[src/rtl/register_file.sv]
// register_file: MIPS 2-read/1-write register file with hardwired $0 and optional write-through bypass
module register_file #(
   parameter int WIDTH  = 32,
   parameter int DEPTH  = 32,
   parameter int AW     = 5,
   parameter int BYPASS = 0
) (
   input  logic             clk,
   input  logic             reset,
   input  logic [AW-1:0]    read_reg1,
   input  logic [AW-1:0]    read_reg2,
   input  logic [AW-1:0]    write_reg,
   input  logic [WIDTH-1:0] write_data,
   input  logic             reg_write,
   output logic [WIDTH-1:0] read_data1,
   output logic [WIDTH-1:0] read_data2
);
   logic [WIDTH-1:0] r_mem [DEPTH];
   logic             w_wr;
   logic             w_byp1;
   logic             w_byp2;
   always_ff @(posedge clk)
      if (reset)
         for (int i = 0; i < DEPTH; i++) r_mem[i] <= '0;
      else if (w_wr)
         r_mem[write_reg] <= write_data;
   always_comb begin
      w_wr       = reg_write && (write_reg != '0);
      w_byp1     = (BYPASS != 0) && w_wr && !reset && (read_reg1 == write_reg);
      w_byp2     = (BYPASS != 0) && w_wr && !reset && (read_reg2 == write_reg);
      read_data1 = (read_reg1 == '0) ? '0 : (w_byp1 ? write_data : r_mem[read_reg1]);
      read_data2 = (read_reg2 == '0) ? '0 : (w_byp2 ? write_data : r_mem[read_reg2]);
   end
endmodule

[config.mk]
export PLATFORM = ihp-sg13g2
export DESIGN_NAME = register_file
export DESIGN_NICKNAME = d
export VERILOG_FILES = /design/src/rtl/register_file.sv
export SDC_FILE = /design/constraint.sdc
export NUM_CORES = 2
export LEC_CHECK = 0
export ABC_AREA = 1
export BUFFER_PORTS_ARGS = -buffer_cell sg13g2_buf_2
export CORE_MARGIN = 20
export CORE_UTILIZATION = 35
export DETAILED_ROUTE_END_ITERATION = 8
export RECOVER_POWER = 25
export SETUP_SLACK_MARGIN = 0.05
export SYNTH_ARGS = -nofsm -noshare
export SYNTH_HDL_FRONTEND = slang
export SYNTH_SLANG_ARGS = --single-unit
[constraint.sdc]
create_clock -name clk -period 2.72 [get_ports clk]
set_input_delay 0.136 -clock clk [delete_from_list [all_inputs] [get_ports clk]]
set_output_delay 0.136 -clock clk [all_outputs]
set_load 0.005 [all_outputs]
==> out/results.txt <==
Vias/cell: 6.45
Worst-path maximum fanout: 8
Count leader, synth: nand2_1
Pins Over Slew Limit: 0
PwrDens: 301 mW/mm²
Worst slew margin: 60.6%
CP max stage delay: 0.31 ns
Startpoint types: input port
Cell Area, Placed: 0.115 mm²
# nets final: 9,572
Cells after Synth: 7,921
Pwr Total: 37.1 mW
Final hold vios: 0
Max-fanout violation count: 1
Metal3 Wirelength: 160,000 µm
GR Layer Usage Metal2: 26.7%
Clock-pin slew on the worst setup and hold paths: 0.03 ns
RSZ-0062 raised after global routing: no
Post-route ant nets: 0
Initial antenna violation count: 2
Buf+Inv Stages, Crit Path: 5
Gr ovfl total: 0
Max clock buf depth: 4
Total wire length: 342,000 µm
Metal4 GRT Util: 1.33%
#FFs+latches synth: 992
Period utilization: 88.6%
Setup violations, final: 0
VDD IR max: 0.0253 V
Via Count: 61,400
Global-route layer with the greatest usage: Metal2
Root Driver: buf_16
N_diodes: 0
Drt wl/cell: 36.0 µm
Util after Layout: 40.7%
Post_cts resized: 0
Final Instance Area: 0.123 mm²
Num CTS Buffers: 173
Lkg Pwr: 11,700 nW
Postcts setup bufs: 0
1st-pass router iterations: 7
Sequential share of the synthesized area: 45.3%
Cell mode on critical path: nor2_1
Area delta synth->final: 15.0%
Vias in the first global route: 58,000
Metal3 layer usage reported by global route: 20.7%
H-tree depth: 5
Hold crit path type: input port to flop
TritonCTS clock tree: built
Largest register FFs: 992
Starting Density: 35.4%
Area contributors post-synth: dfrbpq_1 45%, nand2_1 14%, o21ai_1 14%, a21oi_1 4.9%, nand3_1 3.7%
Failing checks: fanout limit
YS warnings: 1
Top cell type by total area after synthesis: dfrbpq_1
All-layer global routing usage: 12.1%
Die width: 593 µm
Largest registers: r_mem (992)
Crit path required time: 2.58 ns
Worst-Skew Late Latency: 0.43 ns
CP Capture Type: primary output
Clock Sinks: 992
Drt initial violations: 5,464
Fmax: 415 MHz
Tapcell count: 0
Final worst path period need: 2.41 ns
Die H: 593 µm
Unique masters post-synth: 27
CP arrival: 2.27 ns
Setup CP Type: input port to primary output
Post-DP HPWL: 265,000 µm
Commonest cells post-synth: 2,049 x nand2_1, 1,627 x o21ai_1, 992 x dfrbpq_1, 583 x a21oi_1, 561 x inv_1
Crit-path slowest cell: buf_1
Fin Setup TNS: 0 ns
Crit path cell chain: buf_2, inv_1, buf_1, buf_1, nor2_1, nor3_1, nand3b_1, nand2_1, nor2b_1, nor2_1, nor2_1, buf_2
Share of layout cells above drive strength 1: 5.37%
Core Area: 0.303 mm²
Fillers: 19,300
Detailed-routed wire length on Metal4: 31,000 µm
PortBufs: 113
Share of the synthesized area in the top cell type: 45.3%
First-pass GRT wire length: 483,000 µm
Site Rows: 145
Largest net degree at the start of global routing: 17
Synth Flop Type: dfrbpq_1
Status: finished, violations left
DRC: 0
RD Place Congestion: 0.549
Mapped cell area: 0.107 mm²
Critical path's top delay family: buffers and inverters
Die Footprint: 0.352 mm²
Syn Area/Cell: 13.5 µm²
Max Cap Viol: 0
Cts hold-fix bufs: 21
Wl on Metal2: 148,000 µm
Skew final: 0 ns
Slew @ Worst Pin: 0.989 ns
Largest Register: r_mem
I/O Pins: 114
metal layers:
| layer | vias to the layer above | share of wire (%) |
|---|---|---|
| Metal3 | 3691 | 47 |
| Metal4 | 162 | 9.1 |
| Metal2 | 28800 | 43 |
| Metal5 | - | 0.78 |
| Metal1 | 28800 | - |
kinds of logic after synthesis:
kind of cell / share of synthesized area, %
buffers and inverters: 10.9
other: 0.00677
AO/OA/AOI/OAI: 19.8
flip-flops: 45.3
AND/OR/NAND/NOR: 23.9
cells in the final DEF (no fill, tap or decap):
| master | instances |
|---|---|
| nand2_1 | 2063 |
| o21ai_1 | 1627 |
| dfrbpq_1 | 992 |
| tiehi | 992 |
| buf_1 | 886 |
| a21oi_1 | 583 |
| inv_1 | 565 |
| nand3_1 | 433 |
| nor2_1 | 386 |
| buf_2 | 223 |
| nand2b_1 | 195 |
| buf_16 | 177 |
| nor2b_1 | 119 |
| a22oi_1 | 113 |
| nand2_2 | 53 |
| buf_4 | 33 |
| nor3_1 | 21 |
| dlygate4sd3_1 | 21 |
| buf_8 | 10 |
| inv_2 | 8 |
| nand3b_1 | 7 |
| and2_1 | 7 |
| inv_4 | 3 |
| nand4_1 | 3 |
| nor2_2 | 2 |
| inv_8 | 1 |
| nand2b_2 | 1 |
metrics by stage:
stage / setup slack, ns / instances / hold WS, ns
floorplan: 1.62 / 8912 / 0.266
global placement: 0.376 / 9326 / 0.277
detailed placement: 0.379 / 9326 / 0.280
CTS: 0.365 / 9524 / 0.00815
global route: 0.188 / 9524 / 0.0111
finish: 0.311 / 9524 / 0.0901
worst register-to-register path: cells and delay by family, from the launching register on:
family          cells  stage delay (ns)
compound gates      1             0.06
flops               1             0.24
simple gates        1             0.08
report_power, final:
group          internal, mW  total (mW)  switching [mW]
registers              19.9        19.9          0.0496
clock network          9.48        14.4            4.94
logic                 0.673        2.72            2.05
total                  30.0        37.1            7.04
path summary, 6_finish.rpt:
check / slack, ns / to / depth (start not counted) / startpoint
setup reg to reg: 2.20 / r_mem[8][29] / 2 / r_mem[8][29]
hold reg to reg: 0.29 / r_mem[27][6] / 2 / r_mem[27][6]
hold / removal: 0.09 / r_mem[5][20] / 3 / write_data[20]
setup / recovery: 0.31 / read_data2[21] / 12 / read_reg2[2]
layout make-up:
class,count,area (µm²),area share [%]
tie cells,992,7200,5.84
flip-flops and latches,992,48600,39.4
clock buffers,177,8030,6.51
repair buffers,1173,9510,7.71
multi-input cells,5613,46800,38.0
inverters,577,3180,2.58
No activity file was read; power rests on OpenSTA's default activity.
